===== src/rtl/cfg_cmd_parser.sv =====
// Byte-stream command parser feeding the config register file.
// Ports: rx byte in (valid/ready), tx readback out (valid/ready),
//   register file write/read ports, cmd_error pulse.
// Optional: define CFG_CMD_TIMEOUT_EN for the inter-byte abort.
module cfg_cmd_parser #(
  parameter int          TIMEOUT_CYCLES = 1024,
  parameter logic [7:0]  WRITE_CMD      = 8'h57,
  parameter logic [7:0]  READ_CMD       = 8'h52
) (
  input  logic       clk,
  input  logic       reset_n,
  input  logic [7:0] rx_data,
  input  logic       rx_valid,
  output logic       rx_ready,
  output logic [7:0] tx_data,
  output logic       tx_valid,
  input  logic       tx_ready,
  output logic [7:0] write_addr,
  output logic [7:0] write_data,
  output logic [7:0] read_addr,
  output logic       write,
  output logic       read,
  input  logic [7:0] read_data,
  output logic       cmd_error
);

  typedef enum logic [2:0] {
    IDLE, ADDR, DATA, WR, RD, RD_WAIT, TX
  } state_t;

  state_t state;
  logic   op_wr;
  logic   rx_fire;
  logic   tx_fire;
  logic   tmo_hit;

  assign rx_fire = rx_valid && rx_ready;
  assign tx_fire = tx_valid && tx_ready;

`ifdef CFG_CMD_TIMEOUT_EN
  localparam int CW = $clog2(TIMEOUT_CYCLES) + 1;
  localparam logic [CW-1:0] TMO_MAX = CW'(TIMEOUT_CYCLES - 1);

  logic [CW-1:0] tmo_cnt;

  assign tmo_hit = (state == ADDR || state == DATA)
                 && !rx_fire && (tmo_cnt == TMO_MAX);

  // Counts idle cycles while a packet is half-received.
  always_ff @(posedge clk or negedge reset_n) begin
    if (!reset_n) begin
      tmo_cnt <= '0;
    end else if ((state == ADDR || state == DATA)
                 && !rx_fire && !tmo_hit) begin
      tmo_cnt <= tmo_cnt + 1'b1;
    end else begin
      tmo_cnt <= '0;
    end
  end
`else
  assign tmo_hit = 1'b0;
`endif

  // rx_ready is registered, so it is set together with the
  // transition into IDLE/ADDR/DATA and cleared on the way out.
  always_ff @(posedge clk or negedge reset_n) begin
    if (!reset_n) begin
      state      <= IDLE;
      op_wr      <= 1'b0;
      rx_ready   <= 1'b0;
      tx_data    <= '0;
      tx_valid   <= 1'b0;
      write_addr <= '0;
      write_data <= '0;
      read_addr  <= '0;
      write      <= 1'b0;
      read       <= 1'b0;
      cmd_error  <= 1'b0;
    end else begin
      write     <= 1'b0;
      read      <= 1'b0;
      cmd_error <= 1'b0;
      unique case (state)
        IDLE: begin
          rx_ready <= 1'b1;
          if (rx_fire) begin
            if (rx_data == WRITE_CMD) begin
              op_wr <= 1'b1;
              state <= ADDR;
            end else if (rx_data == READ_CMD) begin
              op_wr <= 1'b0;
              state <= ADDR;
            end else begin
              cmd_error <= 1'b1;
            end
          end
        end
        ADDR: begin
          if (rx_fire) begin
            if (op_wr) begin
              write_addr <= rx_data;
              state      <= DATA;
            end else begin
              read_addr <= rx_data;
              read      <= 1'b1;
              rx_ready  <= 1'b0;
              state     <= RD;
            end
          end else if (tmo_hit) begin
            cmd_error <= 1'b1;
            state     <= IDLE;
          end
        end
        DATA: begin
          if (rx_fire) begin
            write_data <= rx_data;
            write      <= 1'b1;
            rx_ready   <= 1'b0;
            state      <= WR;
          end else if (tmo_hit) begin
            cmd_error <= 1'b1;
            state     <= IDLE;
          end
        end
        WR: begin
          rx_ready <= 1'b1;
          state    <= IDLE;
        end
        RD: begin
          state <= RD_WAIT;
        end
        RD_WAIT: begin
          tx_data  <= read_data;
          tx_valid <= 1'b1;
          state    <= TX;
        end
        TX: begin
          if (tx_fire) begin
            tx_valid <= 1'b0;
            rx_ready <= 1'b1;
            state    <= IDLE;
          end
        end
        default: begin
          rx_ready <= 1'b0;
          tx_valid <= 1'b0;
          state    <= IDLE;
        end
      endcase
    end
  end

endmodule


===== config.mk =====
export PLATFORM = asap7
export DESIGN_NAME = cfg_cmd_parser
export DESIGN_NICKNAME = d
export VERILOG_FILES = /design/src/rtl/cfg_cmd_parser.sv
export SDC_FILE = /design/constraint.sdc
export NUM_CORES = 1
export LEC_CHECK = 0
export ABC_AREA = 1
export BUFFER_PORTS_ARGS = -buffer_cell BUFx2_ASAP7_75t_R
export CAP_MARGIN = 20
export CORE_MARGIN = 0.5
export CORE_UTILIZATION = 58
export CORNER = TC
export DETAILED_ROUTE_END_ITERATION = 10
export PLACE_DENSITY_LB_ADDON = 0.25
export SYNTH_ARGS = -nofsm -noshare
export SYNTH_HDL_FRONTEND = slang
export SYNTH_SLANG_ARGS = --single-unit

===== constraint.sdc =====
# times in ps, capacitances in fF
create_clock -name clk -period 520 [get_ports clk]
set_input_delay 26 -clock clk [delete_from_list [all_inputs] [get_ports clk]]
set_output_delay 26 -clock clk [all_outputs]
set_load 0.5 [all_outputs]

===== asap7_excerpts/config.mk =====
# Excerpt of asap7/config.mk
# A value set with ?= is a default, which the design's own settings replace.
export DONT_USE_CELLS          = *x1p*_ASAP7* *xp*_ASAP7*
export DONT_USE_CELLS          += SDF* ICG*
export IO_PLACER_H             ?= M4
export IO_PLACER_V             ?= M5
export MIN_ROUTING_LAYER       ?= M2
export MIN_CLK_ROUTING_LAYER   ?= M4
export MAX_ROUTING_LAYER       ?= M7

===== asap7_excerpts/tech.lef =====
# Excerpt of asap7/lef/asap7_tech_1x_201209.lef
LAYER M2
  TYPE ROUTING ;
  DIRECTION HORIZONTAL ;
  WIDTH 0.018 ;
  PITCH 0.045 0.036 ;
END M2
LAYER M3
  TYPE ROUTING ;
  DIRECTION VERTICAL ;
  PITCH 0.036 ;
  WIDTH 0.018 ;
END M3
LAYER M4
  TYPE ROUTING ;
  DIRECTION HORIZONTAL ;
  PITCH 0.048 ;
  WIDTH 0.024 ;
END M4
LAYER M5
  TYPE ROUTING ;
  DIRECTION VERTICAL ;
  PITCH 0.048 ;
  WIDTH 0.024 ;
END M5
LAYER M6
  TYPE ROUTING ;
  DIRECTION HORIZONTAL ;
  PITCH 0.064 ;
  WIDTH 0.032 ;
END M6
LAYER M7
  TYPE ROUTING ;
  DIRECTION VERTICAL ;
  PITCH 0.064 ;
  WIDTH 0.032 ;
  TYPE ROUTING ;
  DIRECTION VERTICAL ;
END M7
# Excerpt of asap7/lef/asap7sc7p5t_28_R_1x_220121a.lef
SITE asap7sc7p5t
  CLASS CORE ;
  SIZE 0.054 BY 0.270 ;
END asap7sc7p5t

===== asap7_excerpts/setRC.tcl =====
# Excerpt of asap7/setRC.tcl
# Resistance in kohm and capacitance in fF, per um of wire. Final timing uses extracted values instead.
set_layer_rc -layer M2 -resistance 4.62311E-02 -capacitance 1.84542E-01
set_layer_rc -layer M3 -resistance 3.63251E-02 -capacitance 1.53955E-01
set_layer_rc -layer M4 -resistance 2.03083E-02 -capacitance 1.89434E-01
set_layer_rc -layer M5 -resistance 1.93005E-02 -capacitance 1.71593E-01
set_layer_rc -layer M6 -resistance 1.18619E-02 -capacitance 1.76146E-01
set_layer_rc -layer M7 -resistance 1.25311E-02 -capacitance 1.47030E-01
set_wire_rc -signal -resistance 3.23151E-02 -capacitance 1.73323E-01
set_wire_rc -clock -resistance 5.13971E-02 -capacitance 1.44549E-01

===== asap7_excerpts/cells.lib =====
/* Excerpt of the cell library that the flow read, with its values unchanged. It holds, for a
   selection of cell families, the type with the most total area after synthesis of the first run.
   It also covers part of the worst setup path after synthesis of the first run. Some of that path's
   arcs have their delay table, in full. The other tables are samples, cut to their first index
   points. All files have the units and conditions of the first. Everything else is left out. */
/* asap7/lib/NLDM/asap7sc7p5t_AO_RVT_TT_nldm_211120.lib.gz */
library (asap7sc7p5t_AO_RVT_TT_nldm_211120) {
  delay_model : table_lookup;
  capacitive_load_unit (1,ff);
  leakage_power_unit : "1pW";
  time_unit : "1ps";
  voltage_unit : "1V";
  nom_temperature : 25;
  nom_voltage : 0.7;
  operating_conditions (PVT_0P7V_25C) {
    process : 1;
    temperature : 25;
    voltage : 0.7;
  }
  power_lut_template (power_template_7x7_x1) {
    variable_1 : input_transition_time;
    variable_2 : total_output_net_capacitance;
  }
  cell (AO21x1_ASAP7_75t_R) {
    area : 0.08748;
    leakage_power () {
      value : 121.333;
    }
    pin (Y) {
      direction : output;
      function : "(A1 * A2) + (B)";
      internal_power () {
        related_pin : "B";
        when : "(!A1 * !A2)";
        rise_power (power_template_7x7_x1) {
          index_1 ("5, 10, 20");
          index_2 ("0.72, 1.44");
          values ( \
            "0.101072, 0.105126", \
            "0.096912, 0.100737", \
            "0.092836, 0.0960597" \
          );
        }
      }
    }
    pin (A1) {
      direction : input;
      capacitance : 0.556025;
    }
    pin (A2) {
      direction : input;
      capacitance : 0.57002;
    }
    pin (B) {
      direction : input;
      capacitance : 0.570737;
    }
  }
}
/* asap7/lib/NLDM/asap7sc7p5t_SEQ_RVT_TT_nldm_220123.lib */
library (asap7sc7p5t_SEQ_RVT_TT_nldm_220123) {
  power_lut_template (passive_power_template_7x1) {
    variable_1 : input_transition_time;
  }
  cell (DFFASRHQNx1_ASAP7_75t_R) {
    area : 0.37908;
    leakage_power () {
      value : 288.555;
    }
    pin (QN) {
      direction : output;
      function : "IQN";
    }
    pin (CLK) {
      direction : input;
      capacitance : 0.462899;
      internal_power () {
        when : "(!D * !RESETN * !SETN * !QN)";
        rise_power (passive_power_template_7x1) {
          index_1 ("5, 10, 20");
          values ( \
            "0.267014, 0.264108, 0.259228" \
          );
        }
      }
    }
    pin (D) {
      direction : input;
      capacitance : 0.561679;
    }
    pin (RESETN) {
      direction : input;
      capacitance : 0.73979;
    }
    pin (SETN) {
      direction : input;
      capacitance : 1.07945;
    }
    ff (IQN,IQNN) {
      clear : "!SETN";
      clocked_on : "CLK";
      next_state : "!D";
      preset : "!RESETN";
    }
  }
}
/* asap7/lib/NLDM/asap7sc7p5t_SIMPLE_RVT_TT_nldm_211120.lib.gz */
library (asap7sc7p5t_SIMPLE_RVT_TT_nldm_211120) {
  lu_table_template (delay_template_7x7_x1) {
    variable_1 : input_net_transition;
    variable_2 : total_output_net_capacitance;
  }
  cell (NAND2x1_ASAP7_75t_R) {
    area : 0.08748;
    pin (Y) {
      direction : output;
      function : "(!A) + (!B)";
      timing () {
        related_pin : "B";
        timing_sense : negative_unate;
        timing_type : combinational;
        cell_rise (delay_template_7x7_x1) {
          index_1 ("5, 10, 20, 40, 80, 160, 320");
          index_2 ("0.72, 1.44, 2.88, 5.76, 11.52, 23.04, 46.08");
          values ( \
            "8.419, 11.4826, 17.3441, 28.825, 51.5979, 97.0323, 187.847", \
            "10.162, 13.1686, 19.0423, 30.5922, 53.3917, 98.8044, 189.635", \
            "13.3084, 16.7799, 22.6515, 34.1504, 57.0868, 102.469, 193.251", \
            "17.7759, 22.5123, 29.8862, 41.8162, 64.6018, 110.272, 200.694", \
            "24.1527, 30.6965, 40.686, 55.8825, 79.3889, 124.63, 215.237", \
            "33.4962, 42.2914, 56.0224, 77.1194, 108.249, 155.287, 246.146", \
            "47.5216, 58.9688, 78.0247, 106.629, 149.89, 212.137, 307.112" \
          );
        }
      }
    }
    pin (A) {
      direction : input;
      capacitance : 0.990183;
    }
    pin (B) {
      direction : input;
      capacitance : 0.990331;
    }
  }
  cell (NOR2x1_ASAP7_75t_R) {
    area : 0.08748;
    leakage_power () {
      value : 82.0628;
    }
    pin (Y) {
      direction : output;
      function : "(!A * !B)";
    }
    pin (A) {
      direction : input;
      capacitance : 1.00136;
    }
    pin (B) {
      direction : input;
      capacitance : 1.01718;
    }
  }
  cell (OR3x1_ASAP7_75t_R) {
    area : 0.08748;
    pin (Y) {
      direction : output;
      function : "(A) + (B) + (C)";
      timing () {
        related_pin : "B";
        timing_sense : positive_unate;
        timing_type : combinational;
        cell_fall (delay_template_7x7_x1) {
          index_1 ("5, 10, 20, 40, 80, 160, 320");
          index_2 ("0.72, 1.44, 2.88, 5.76, 11.52, 23.04, 46.08");
          values ( \
            "27.4302, 31.0292, 36.947, 47.2419, 66.3424, 103.807, 178.462", \
            "28.5706, 32.1562, 38.094, 48.3869, 67.5059, 104.964, 179.622", \
            "30.9661, 34.5532, 40.4876, 50.7821, 69.9154, 107.366, 182.025", \
            "35.4464, 39.0772, 45.0603, 55.3883, 74.5117, 111.955, 186.613", \
            "42.1911, 46.0072, 52.2006, 62.8343, 82.1971, 119.682, 194.327", \
            "52.2049, 56.285, 62.7755, 73.5906, 93.0974, 131.046, 205.641", \
            "67.7803, 72.1708, 79.2073, 90.3937, 110.074, 147.822, 223.104" \
          );
        }
      }
    }
    pin (A) {
      direction : input;
      capacitance : 0.591509;
    }
    pin (B) {
      direction : input;
      capacitance : 0.553062;
    }
    pin (C) {
      direction : input;
      capacitance : 0.553348;
    }
  }
}

# Use of the excerpt's cells after synthesis of the first run
synth_cell_usage:
  columns: ["cell", "count", "area_um2"]
  rows:
  - ["DFFASRHQNx1", 41, 15.542]
  - ["AO21x1", 29, 2.537]
  - ["NOR2x1", 26, 2.274]
  - ["NAND2x1", 22, 1.925]
  - ["OR3x1", 4, 0.350]
  - ["types not in the excerpt (21)", 97, 7.786]
  - ["all cells", 219, 30.414]

# Slew, load and delay along the worst setup path after synthesis of the first run
# OpenSTA, ideal clock, no wires.
synth_launch:
  path_kind: "register -> register"
  launch_clock_arrival_ps: 0.0
synth_path_arcs:
  columns: ["cell", "pins", "edge_in_out", "input_transition_ps", "fanout", "load_cap_fF", "cell_delay_ps"]
  rows:
  - ["DFFASRHQNx1", "CLK -> QN", "rise -> rise", 0.0, 5, 5.39, 75.6]
  - ["INVx4", "A -> Y", "rise -> fall", 60.2, 7, 5.09, 18.9]
  - ["OR3x1", "B -> Y", "fall -> fall", 21.4, 2, 1.54, 35.3]
  - ["OR3x1", "A -> Y", "fall -> fall", 18.1, 1, 1.20, 31.5]
  - ["BUFx6f", "A -> Y", "fall -> fall", 15.6, 7, 8.33, 23.6]
  - ["BUFx12f", "A -> Y", "fall -> fall", 14.2, 10, 6.63, 20.0]
  - ["NAND2x1", "B -> Y", "fall -> rise", 9.2, 1, 0.57, 9.3]
  - ["OA21x2", "B -> Y", "rise -> rise", 16.9, 1, 0.56, 22.3]
synth_path_end:
  arrival_time_ps: 236.4
  required_ps: 501.2
  path_slack_ps: 264.8

==> summary.md, run 1 <==
• CTS buffer count: 5
• count of max-cap constraint violations: 0
• status: finished with violations
• global-route wire length before repair: 861 µm
• # diodes: 0
• number of antenna-violating nets in the routed design: 0
• port buffer count: 56
• insertion delay of the later-clocked pin in the worst-skew pair: 54 ps
• worst setup path class: reg -> reg
• minimum clock period: 298.9 ps
• total number of H-tree levels: 2
• Clock Tree Buf Depth: 2
• endpoint kind of the worst setup timing path: flip-flop
• I/O pin count: 57
• top cells by area in the synthesized netlist: DFFASRHQNx1_ASAP7_75t_R (51%), AO21x1_ASAP7_75t_R (8.3%), NOR2x1_ASAP7_75t_R (7.5%), INVx1_ASAP7_75t_R (6.8%), NAND2x1_ASAP7_75t_R (6.3%)
• switching pwr: 0.1413 mW
• CP max-delay cell: DFFASRHQNx1_ASAP7_75t_R
• cell area reported after detailed placement: 37.02 µm²
• routed length per placed instance: 1.307 µm
• VDD IR max: 2.049 mV
• setup skew after layout: 6.003 ps
• Rel. slew slack: 43.23%
• Post-Syn Area per Cell: 0.1389 µm²
• setup repair after global routing missed its margin: false
• fin area: 39.19 µm²
• Tcrit/Tclk final: 57.48%
• Hold WS: -4.219 ps
• initial core utilization: 60.32%
• cell area power density: 10590 mW/mm²
• share of final-layout standard cells stronger than drive strength 1: 32.74%
• Fmax achieved: 3346 MHz
• count leader, synth: INVx1_ASAP7_75t_R
• PnR Total Power: 0.4151 mW
• CP Cell Sequence: INVx2 > OR3x1 > OR3x1 > NAND2x1 > OA21x2
• violations in the final reports: negative hold slack
• part of the total power dissipated in sequential elements: 41.2%
• Total Die Area: 67.91 µm²
• TritonCTS clock tree: done
• number of nets at the end of the flow: 355
• CTS sink cnt: 41
• FFs w/ async S/R, synth: 100.0%
• Startpoint Class: flip-flop
• worst path bufs/invs: 1
• num rows: 26
• Most Frequent Cell on Critical Path: OR3x1_ASAP7_75t_R
• FF+latch count, synth: 41
• number of global-route vias before repair: 2067
• data arrival time of the critical path: 336 ps
• worst stage delay on the critical path: 88 ps
• DP Cell Count: 362
• Commonest cells post-synth: INVx1_ASAP7_75t_R (47), DFFASRHQNx1_ASAP7_75t_R (41), AO21x1_ASAP7_75t_R (29), NOR2x1_ASAP7_75t_R (26), NAND2x1_ASAP7_75t_R (22)
• placed wire-length estimate after detailed placement: 372.2 µm
• largest driver fanout on the critical path: 16
• routed wire length: 507 µm
• share of Yosys cell area claimed by the top area cell type: 51.10%
• RD Place Congestion: 0.4962
• instance count of the mapped netlist: 219
• Max Slew Vio Count: 0
• combinational fraction of design power: 44.9%
• final core utilization: 77.73%
• post-DR vias/cell: 5.490
• internal power of the cells: 0.2737 mW
• final total negative setup slack: 0 ps
• Worst-Margin Slew: 181.7 ps
• worst endpoint required time: 557 ps
• overall die height: 8.241 µm
• Fillers: 261
• maximum number of pins on one net before global-route repair: 42
• Reg clk slew, reported paths: 39 ps
• core area: 50.42 µm²
• post-CTS setup buffer count: 0
• static power due to leakage: 24.81 nW
• worst hold-check path type: in -> async
• most instantiated flip-flop cell in the synthesis netlist: DFFASRHQNx1_ASAP7_75t_R
• Horiz. Die Dim: 8.241 µm
• Post-route DRC: 0
• length of the first detailed-routing pass in iterations: 3
• number of library cell types mapped by synthesis: 26
• cell taking the most area after synthesis: DFFASRHQNx1_ASAP7_75t_R
• number of standard cells in the layout, taps in and fillers out: 388
• relative contribution of the clock network to total power: 13.9%
• summed instance area of the synthesized netlist: 30.41 µm²
• Final Hold Viols: 9
• global-route usage over all layers: 10.02%
• total of endpoints with negative setup slack in the final report: 0
• Area Growth Syn to Fin: 28.86%
• remaining global-route overflow: 0
• post-synthesis sequential area ratio: 51.10%
• count of vias placed by the detailed router: 2130
• Worst path top cell family by delay: simple AND/OR/NAND/NOR gates
• Sw Ratio: 34.05%
• Root Buffer: BUFx2_ASAP7_75t_R
• number of design-rule violations left by the first detailed-router iteration: 10
• Yosys warnings: 1
[worst register-to-register path: cells and delay by family, from the launching register on]
family	cells	stage delay, ps
and+or+nand+nor	3	144
DFF	1	88
AOI/OAI and AO/OA	1	25
buffers and inverters	1	24
[through the flow]
stage	hold WS (ps)	worst slack (ps)
finish	-4.219	221.1
global route	0.3272	210.4
CTS	0.5381	223.5
detailed placement	50.89	230.4
global placement	50.71	238.5
floorplan	4.837	264.8
[flip-flops by register name (all words and copies together), names as in the netlist]
| register | cells |
|---|---|
| cmd_error | 1 |
| read_addr | 8 |
| write_addr | 8 |
| state | 3 |
| rx_ready | 1 |
| write | 1 |
| read | 1 |
| tx_valid | 1 |
| op_wr | 1 |
| write_data | 8 |
| tx_data | 8 |
[cells by family (layout without fill, tap and decap cells)]
kind of cell,count (synthesis),after routing,share of synthesized area (%)
AOI/OAI and AO/OA,44,44,13.71
xor gates and xnor gates,2,2,1.055
buffers and inverters,56,133,10.21
DFF,41,41,51.10
other,1,41,0.1438
and+or+nand+nor,75,75,23.78
[layout by cell type (no fill, tap or decap), types with 2 or more instances in the layout]
master | synthesis | final
BUFx10_ASAP7_75t_R | 0 | 2
AND2x2_ASAP7_75t_R | 11 | 11
NOR2x1_ASAP7_75t_R | 26 | 26
NOR3x1_ASAP7_75t_R | 3 | 3
OA21x2_ASAP7_75t_R | 8 | 8
NAND3x1_ASAP7_75t_R | 3 | 3
AND3x1_ASAP7_75t_R | 3 | 3
OAI21x1_ASAP7_75t_R | 5 | 5
INVx4_ASAP7_75t_R | 2 | 3
BUFx2_ASAP7_75t_R | 1 | 79
INVx1_ASAP7_75t_R | 47 | 47
DFFASRHQNx1_ASAP7_75t_R | 41 | 41
AOI21x1_ASAP7_75t_R | 2 | 2
NAND2x1_ASAP7_75t_R | 22 | 22
TIEHIx1_ASAP7_75t_R | 1 | 41
AO21x1_ASAP7_75t_R | 29 | 29
OR3x1_ASAP7_75t_R | 4 | 4
[cell type report]
class                      instances  area [µm²]  share of cell area, %
clock buffer                       7      0.7727                  1.972
multi-input combinational        121       11.72                  29.91
inverter                          51       2.362                  6.027
timing repair buffer              74       5.395                  13.76
sequential                        41       15.54                  39.66
clock inverter                     1     0.08748                 0.2232
tap                               52       1.516                  3.869
tie                               41       1.793                  4.576
[power by group through the flow]
stage | Clock, mW | Combinational (mW) | Sequential, mW
final | 0.0575 | 0.186 | 0.171
after global routing | 0.0605 | 0.197 | 0.173
after CTS | 0.0584 | 0.187 | 0.171
after detailed placement | 0 | 0.184 | 0.174
after global placement | 0 | 0.182 | 0.174
after floorplan | 0 | 0.132 | 0.171
[final timing paths]
| check | startpoint | end | slack (ps) | cells past startpoint |
|---|---|---|---|---|
| max in group asynchronous | reset_n | tx_data[4]$_DFFE_PN0P_ | 480 | 1 |
| min | reset_n | read_addr[2]$_DFFE_PN0P_ | -4 | 1 |
| max | state[2]$_DFFE_PN0P_ | write_addr[2]$_DFFE_PN0P_ | 221 | 5 |
| min in group clk | read_data[3] | tx_data[3]$_DFFE_PN0P_ | 3 | 3 |
| max reg2reg | state[2]$_DFFE_PN0P_ | write_addr[2]$_DFFE_PN0P_ | 221 | 5 |
| min reg2reg | write_addr[6]$_DFFE_PN0P_ | write_addr[6]$_DFFE_PN0P_ | 68 | 2 |
[per-layer routing]
| layer | routed length [µm] | vias up | global-route usage [%] |
|---|---|---|---|
| M1 | - | 848 | - |
| M6 | 0 | 0 | 0 |
| M2 | 181 | 1114 | 21.87 |
| M4 | 49 | 38 | 3.695 |
| M7 | 0 | - | 0 |
| M3 | 253 | 130 | 20.39 |
| M5 | 22 | 0 | 3.161 |
[what timing repair did]
item                                   4_1_cts  5_1_grt
gates resized for setup                      0        0
hold buffers                                16        2
endpoints found under the hold margin       30        2
setup endpoints to repair                    0        0
Power figures use the tool's default switching activity.
==> run 2: changes to the inputs <==
--- a/config.mk
+++ b/config.mk
@@ -9,7 +9,7 @@
 export BUFFER_PORTS_ARGS = -buffer_cell BUFx2_ASAP7_75t_R
 export CAP_MARGIN = 20
 export CORE_MARGIN = 0.5
-export CORE_UTILIZATION = 58
+export CORE_UTILIZATION = 54
 export CORNER = TC
 export DETAILED_ROUTE_END_ITERATION = 10
 export PLACE_DENSITY_LB_ADDON = 0.25
==> constraint.sdc (replaced) <==
# times in ps, capacitances in fF
create_clock -name clk -period 310 [get_ports clk]
set_input_delay 15.5 -clock clk [delete_from_list [all_inputs] [get_ports clk]]
set_output_delay 15.5 -clock clk [all_outputs]
set_load 0.5 [all_outputs]
==> run 2 against run 1 <==
  * Highest routed layer unchanged
  * Routed wire length is 8.3% higher
  * The flow now finishes without violations
  * Cell count is 5.2% higher
  * Non-clock buffer count is 18 higher
  * Critical endpoint is now write_addr[1]$_DFFE_PN0P_
  * Combinational power is 76% higher
  * Clock power is 33% higher
  * Sequential power is 65% higher
  * Largest power group unchanged
  * Global-route usage is 0.33 points higher
  * Power is 65% higher
  * Count of clock-buffer cells in the layout is 2 lower
  * Critical path depth stayed put
  * First-iteration DRC count is 50% higher
==> summary.md, run 2 (synthesis gave the netlist of run 1 again) <==
• overall die height: 8.504 µm
• worst hold-check path type: in -> async
• area occupied by registers: 15.54 µm²
• Tcrit/Tclk final: 92.27%
• VDD IR max: 3.471 mV
• worst stage delay on the critical path: 76 ps
• routed length per placed instance: 1.346 µm
• CP max-delay cell: OR3x1_ASAP7_75t_R
• most frequent cells in the layout: BUFx2_ASAP7_75t_R (93), INVx1_ASAP7_75t_R (47), DFFASRHQNx1_ASAP7_75t_R (41), TIEHIx1_ASAP7_75t_R (41), AO21x1_ASAP7_75t_R (29)
• DP Cell Count: 368
• total number of H-tree levels: 2
• Post-route DRC: 0
• num rows: 27
• RD Place Congestion: 0.5734
• remaining global-route overflow: 0
• Total Die Area: 72.32 µm²
• most common library cell in the layout ignoring fill and taps: BUFx2_ASAP7_75t_R
• Fmax achieved: 3496 MHz
• # diodes: 0
• Reg clk slew, reported paths: 41 ps
• routed wire length: 549 µm
• Worst path top cell family by delay: simple AND/OR/NAND/NOR gates
• Horiz. Die Dim: 8.504 µm
• number of global-route vias before repair: 2108
• area of the multi-input gates: 11.72 µm²
• maximum number of pins on one net before global-route repair: 42
• insertion delay of the later-clocked pin in the worst-skew pair: 55 ps
• share of final-layout standard cells stronger than drive strength 1: 36.16%
• count of vias placed by the detailed router: 2221
• worst path bufs/invs: 1
• Rel. slew slack: 45.05%
• number of design-rule violations left by the first detailed-router iteration: 15
• final total negative setup slack: 0 ps
• Startpoint Class: flip-flop
• number of nets at the end of the flow: 373
• data arrival time of the critical path: 325 ps
• worst setup path class: reg -> reg
• core area: 54.33 µm²
• CTS sink cnt: 41
• port buffer count: 56
• Clock Tree Buf Depth: 2
• I/O pin count: 57
• Root Buffer: BUFx2_ASAP7_75t_R
• endpoint kind of the worst setup timing path: flip-flop
• global-route usage over all layers: 10.35%
• CTS buffer count: 5
• minimum clock period: 286.0 ps
• cell area power density: 17010 mW/mm²
• Final Hold Viols: 0
• initial core utilization: 55.99%
• TritonCTS clock tree: done
• worst endpoint required time: 349 ps
• number of antenna-violating nets in the routed design: 0
• Fillers: 277
• static power due to leakage: 26.03 nW
• placed wire-length estimate after detailed placement: 383.8 µm
• total of endpoints with negative setup slack in the final report: 0
• CP Cell Sequence: NOR2x1 > INVx4 > OR3x1 > NAND2x1 > OA21x2
• count of max-cap constraint violations: 0
• Area Growth Syn to Fin: 32.79%
• Max Slew Vio Count: 0
• post-DR vias/cell: 5.444
• number of standard cells in the layout, taps in and fillers out: 408
• setup repair after global routing missed its margin: false
• largest driver fanout on the critical path: 15
• minimum setup slack among reg-to-reg paths: 24 ps
• length of the first detailed-routing pass in iterations: 2
• global-route wire length before repair: 899 µm
• post-CTS resize count: 0
• Worst-Margin Slew: 175.8 ps
• setup skew after layout: 5.621 ps
• status: completed
==> run 2: cell count changes in the layout (fill, tap and decap cells not counted) <==
cell / change
INVx4_ASAP7_75t_R: -1
BUFx10_ASAP7_75t_R: -2
INVx6_ASAP7_75t_R: +1
INVx3_ASAP7_75t_R: +2
BUFx2_ASAP7_75t_R: +14
BUFx3_ASAP7_75t_R: +4
==> run 2: path summary, 6_finish.rpt <==
check,from,cells past startpoint,end
max in group asynchronous,reset_n,2,tx_data[0]$_DFFE_PN0P_
min in group clk,rx_data[2],3,write_data[2]$_DFFE_PN0P_
worst max-delay path,rx_ready$_DFFE_PN0P_,5,write_addr[1]$_DFFE_PN0P_
worst max register to register,rx_ready$_DFFE_PN0P_,5,write_addr[1]$_DFFE_PN0P_
worst min register to register,write_addr[7]$_DFFE_PN0P_,2,write_addr[7]$_DFFE_PN0P_
worst min-delay path,reset_n,2,read_addr[3]$_DFFE_PN0P_
==> run 2: report_power, final <==
| part | total [mW] | leakage, nW | internal, mW | switching (mW) |
|---|---|---|---|---|
| logic | 0.328 | 18.3 | 0.179 | 0.150 |
| clock network | 0.0766 | 0.648 | 0.0216 | 0.0551 |
| registers | 0.282 | 7.08 | 0.242 | 0.0404 |
| total | 0.687 | 26.0 | 0.442 | 0.245 |
==> run 2: final cells by class <==
cell class	count	area share, %
Sequential cell	41	38.48
Multi-Input combinational cell	121	29.03
Timing Repair Buffer	92	16.75
Inverter	51	5.848
Tie cell	41	4.440
Tap cell	54	3.899
Clock buffer	5	0.9025
Clock inverter	3	0.6498
==> run 2: per-stage QoR <==
stage,hold WS [ps],cell area [µm²],setup slack [ps],power [mW],utilization (%)
finish,0.7383,40.39,23.96,0.6868,74.34
global route,0.3527,40.39,17.28,0.7144,74.34
CTS,0.7646,40.31,25.68,0.6882,74.21
detailed placement,40.41,37.43,33.83,0.6071,68.89
floorplan,-5.663,32.16,54.80,0.5084,-
global placement,40.21,37.43,43.29,0.6027,68.89
==> run 2: routing by layer <==
metal / global-route usage (%) / wire length [µm]
M6: 0 / 0
M7: 0 / 0
M2: 23.03 / 192
M4: 2.570 / 50
M3: 21.57 / 281
M5: 3.433 / 23
==> run 2: what timing repair did <==
item / in CTS / in global routing
setup buffers: 0 / 0
endpoints found under the hold margin: 73 / 2
hold buffers: 31 / 1
==> run 3: changes to the inputs <==
--- a/config.mk
+++ b/config.mk
@@ -9,7 +9,7 @@
 export BUFFER_PORTS_ARGS = -buffer_cell BUFx2_ASAP7_75t_R
 export CAP_MARGIN = 20
 export CORE_MARGIN = 0.5
-export CORE_UTILIZATION = 54
+export CORE_UTILIZATION = 49
 export CORNER = TC
 export DETAILED_ROUTE_END_ITERATION = 10
 export PLACE_DENSITY_LB_ADDON = 0.25
==> constraint.sdc (replaced) <==
# times in ps, capacitances in fF
create_clock -name clk -period 250 [get_ports clk]
set_input_delay 12.5 -clock clk [delete_from_list [all_inputs] [get_ports clk]]
set_output_delay 12.5 -clock clk [all_outputs]
set_load 0.5 [all_outputs]
==> run 3 against run 2 <==
  * The flow now finishes with violations (negative setup slack)
  * Maximum frequency is 14% higher
  * Combinational power increased by 26%
  * Die area up 9.0%
  * Non-clock buffer count rose by 9
  * Count of clock-buffer cells in the layout is 2 higher
==> summary.md, run 3 (synthesis gave the netlist of run 1 again) <==
• Max Slew Vio Count: 0
• worst hold-check path type: in -> async
• share of final-layout standard cells stronger than drive strength 1: 38.02%
• Sw Ratio: 33.97%
• global-route wire length before repair: 903 µm
• total of endpoints with negative setup slack in the final report: 1
• placed wire-length estimate after detailed placement: 374.7 µm
• count of vias placed by the detailed router: 2213
• I/O pin count: 57
• routed length per placed instance: 1.252 µm
• total number of H-tree levels: 2
• remaining global-route overflow: 0
• setup repair after global routing missed its margin: true
• Root Buffer: BUFx2_ASAP7_75t_R
• port buffer count: 56
• static power due to leakage: 28.02 nW
• maximum number of pins on one net before global-route repair: 42
• num rows: 29
• Worst-Margin Slew: 184.4 ps
• PnR Total Power: 0.8645 mW
• initial core utilization: 49.61%
• number of global-route vias before repair: 2214
• post-DR vias/cell: 5.257
• length of the first detailed-routing pass in iterations: 3
• # diodes: 0
• CTS sink cnt: 41
• Startpoint Class: flip-flop
• most common library cell in the layout ignoring fill and taps: BUFx2_ASAP7_75t_R
• data arrival time of the critical path: 288 ps
• M3 routing resource usage after global routing: 18.43%
• violations in the final reports: negative setup slack
• global-route usage over all layers: 9.016%
• insertion delay of the later-clocked pin in the worst-skew pair: 53 ps
• setup skew after layout: 4.917 ps
• CTS buffer count: 5
• number of standard cells in the layout, taps in and fillers out: 421
• cell area power density: 20830 mW/mm²
• combinational fraction of design power: 47.7%
• DP Cell Count: 375
• endpoint kind of the worst setup timing path: flip-flop
• number of nets at the end of the flow: 382
• overall die height: 8.878 µm
• TritonCTS clock tree: done
• number of antenna-violating nets in the routed design: 0
• part of the total power dissipated in sequential elements: 40.8%
• number of design-rule violations left by the first detailed-router iteration: 52
• worst setup path class: reg -> reg
• core area: 61.31 µm²
• minimum clock period: 250.0 ps
• internal power of the cells: 0.5709 mW
• VDD IR max: 4.579 mV
• Fmax achieved: 4000 MHz
• Reg clk slew, reported paths: 36 ps
• Hold WS: 0.02319 ps
• worst endpoint required time: 288 ps
• M2 layer usage reported by global route: 19.60%
• count of max-cap constraint violations: 0
• Post-route DRC: 0
• Rel. slew slack: 42.39%
• RD Place Congestion: 0.5125
• switching pwr: 0.2937 mW
• routed wire length: 527 µm
• relative contribution of the clock network to total power: 11.5%
• Area Growth Syn to Fin: 36.48%
• Clock Tree Buf Depth: 2
• Horiz. Die Dim: 8.878 µm
• Total Die Area: 78.82 µm²
• status: finished with violations
• most frequent cells in the layout: BUFx2_ASAP7_75t_R (96), INVx1_ASAP7_75t_R (46), DFFASRHQNx1_ASAP7_75t_R (41), TIEHIx1_ASAP7_75t_R (41), AO21x1_ASAP7_75t_R (29)
• worst setup slack after layout: -0.02437 ps
• Tcrit/Tclk final: 100.0%
• most crowded layer after global routing: M2
• largest driver fanout on the critical path: 14
• M4 usage in global routing: 2.386%
• Final Hold Viols: 0
[run 3: cell count changes in the layout (fill, tap and decap cells not counted)]
cell / previous run / this run
BUFx6f_ASAP7_75t_R: 0 / 3
INVx1_ASAP7_75t_R: 47 / 46
INVx6_ASAP7_75t_R: 1 / 0
BUFx3_ASAP7_75t_R: 4 / 8
BUFx8_ASAP7_75t_R: 0 / 1
BUFx2_ASAP7_75t_R: 93 / 96
INVx3_ASAP7_75t_R: 3 / 2
INVx2_ASAP7_75t_R: 1 / 2
[run 3: routing by layer]
layer / part of all wire, % / wire length [µm] / vias to the layer above
M7: 0 / 0 / -
M6: 0 / 0 / 0
M5: 5.1 / 27 / 0
M4: 7.4 / 39 / 38
M3: 51 / 267 / 106
M2: 37 / 193 / 1167
M1: - / - / 902
[run 3: layout make-up]
type                    instances  area, µm²
well taps                      58      1.691
flip-flops and latches         41      15.54
multi-input cells             121      11.72
inverters                      51      2.377
fillers                       360      19.80
clock inverters                 1    0.07290
tie cells                      41      1.793
repair buffers                101      7.698
clock buffers                   7     0.6124
[run 3: through the flow]
stage	TNS, ps	cell area [µm²]	utilization (%)	setup slack [ps]
final	-0.02437	41.51	67.71	-0.02437
after detailed placement	-5.137	37.86	61.76	-1.372
after floorplan	-8.712	32.16	-	-4.356
after global routing	-31.13	41.51	67.71	-6.574
after global placement	0	37.86	61.76	2.579
after CTS	0	41.13	67.09	0.4445
[run 3: power groups by stage]
stage,Clock [mW],Sequential (mW),Combinational [mW]
after global routing,0.107,0.358,0.435
after global placement,0,0.359,0.392
after floorplan,0,0.356,0.275
after detailed placement,0,0.360,0.396
after CTS,0.102,0.353,0.408
final,0.0998,0.353,0.412
[run 3: critical path: stages, from the launching register on]
cell and delay, ps:
DFFASRHQNx1_ASAP7_75t_R 79, INVx2_ASAP7_75t_R 20, OR3x1_ASAP7_75t_R 36, OR3x1_ASAP7_75t_R 32, BUFx6f_ASAP7_75t_R 26, NAND2x1_ASAP7_75t_R 14
OA21x2_ASAP7_75t_R 23
[run 3: path summary, 6_finish.rpt]
path                                            from                   endpoint  slack, ps  cells past startpoint
min reg2reg                write_addr[3]$_DFFE_PN0P_  write_addr[3]$_DFFE_PN0P_         69                      2
min in group clk                          rx_data[2]   read_addr[2]$_DFFE_PN0P_          4                      3
max in group asynchronous                    reset_n   read_addr[4]$_DFFE_PN0P_        205                      2
max                             state[2]$_DFFE_PN0P_  write_addr[5]$_DFFE_PN0P_      -0.02                      6
max reg2reg                     state[2]$_DFFE_PN0P_  write_addr[5]$_DFFE_PN0P_      -0.02                      6
min                                          reset_n   read_addr[3]$_DFFE_PN0P_       0.02                      2
[run 3: what timing repair did]
item | CTS | global route
gates cloned | 0 | 0
hold buffers | 33 | 1
setup buffers | 2 | 2
setup endpoints to repair | 16 | 16
endpoints found under the hold margin | 72 | 1
resized for setup | 0 | 1
pin swaps | 0 | 1
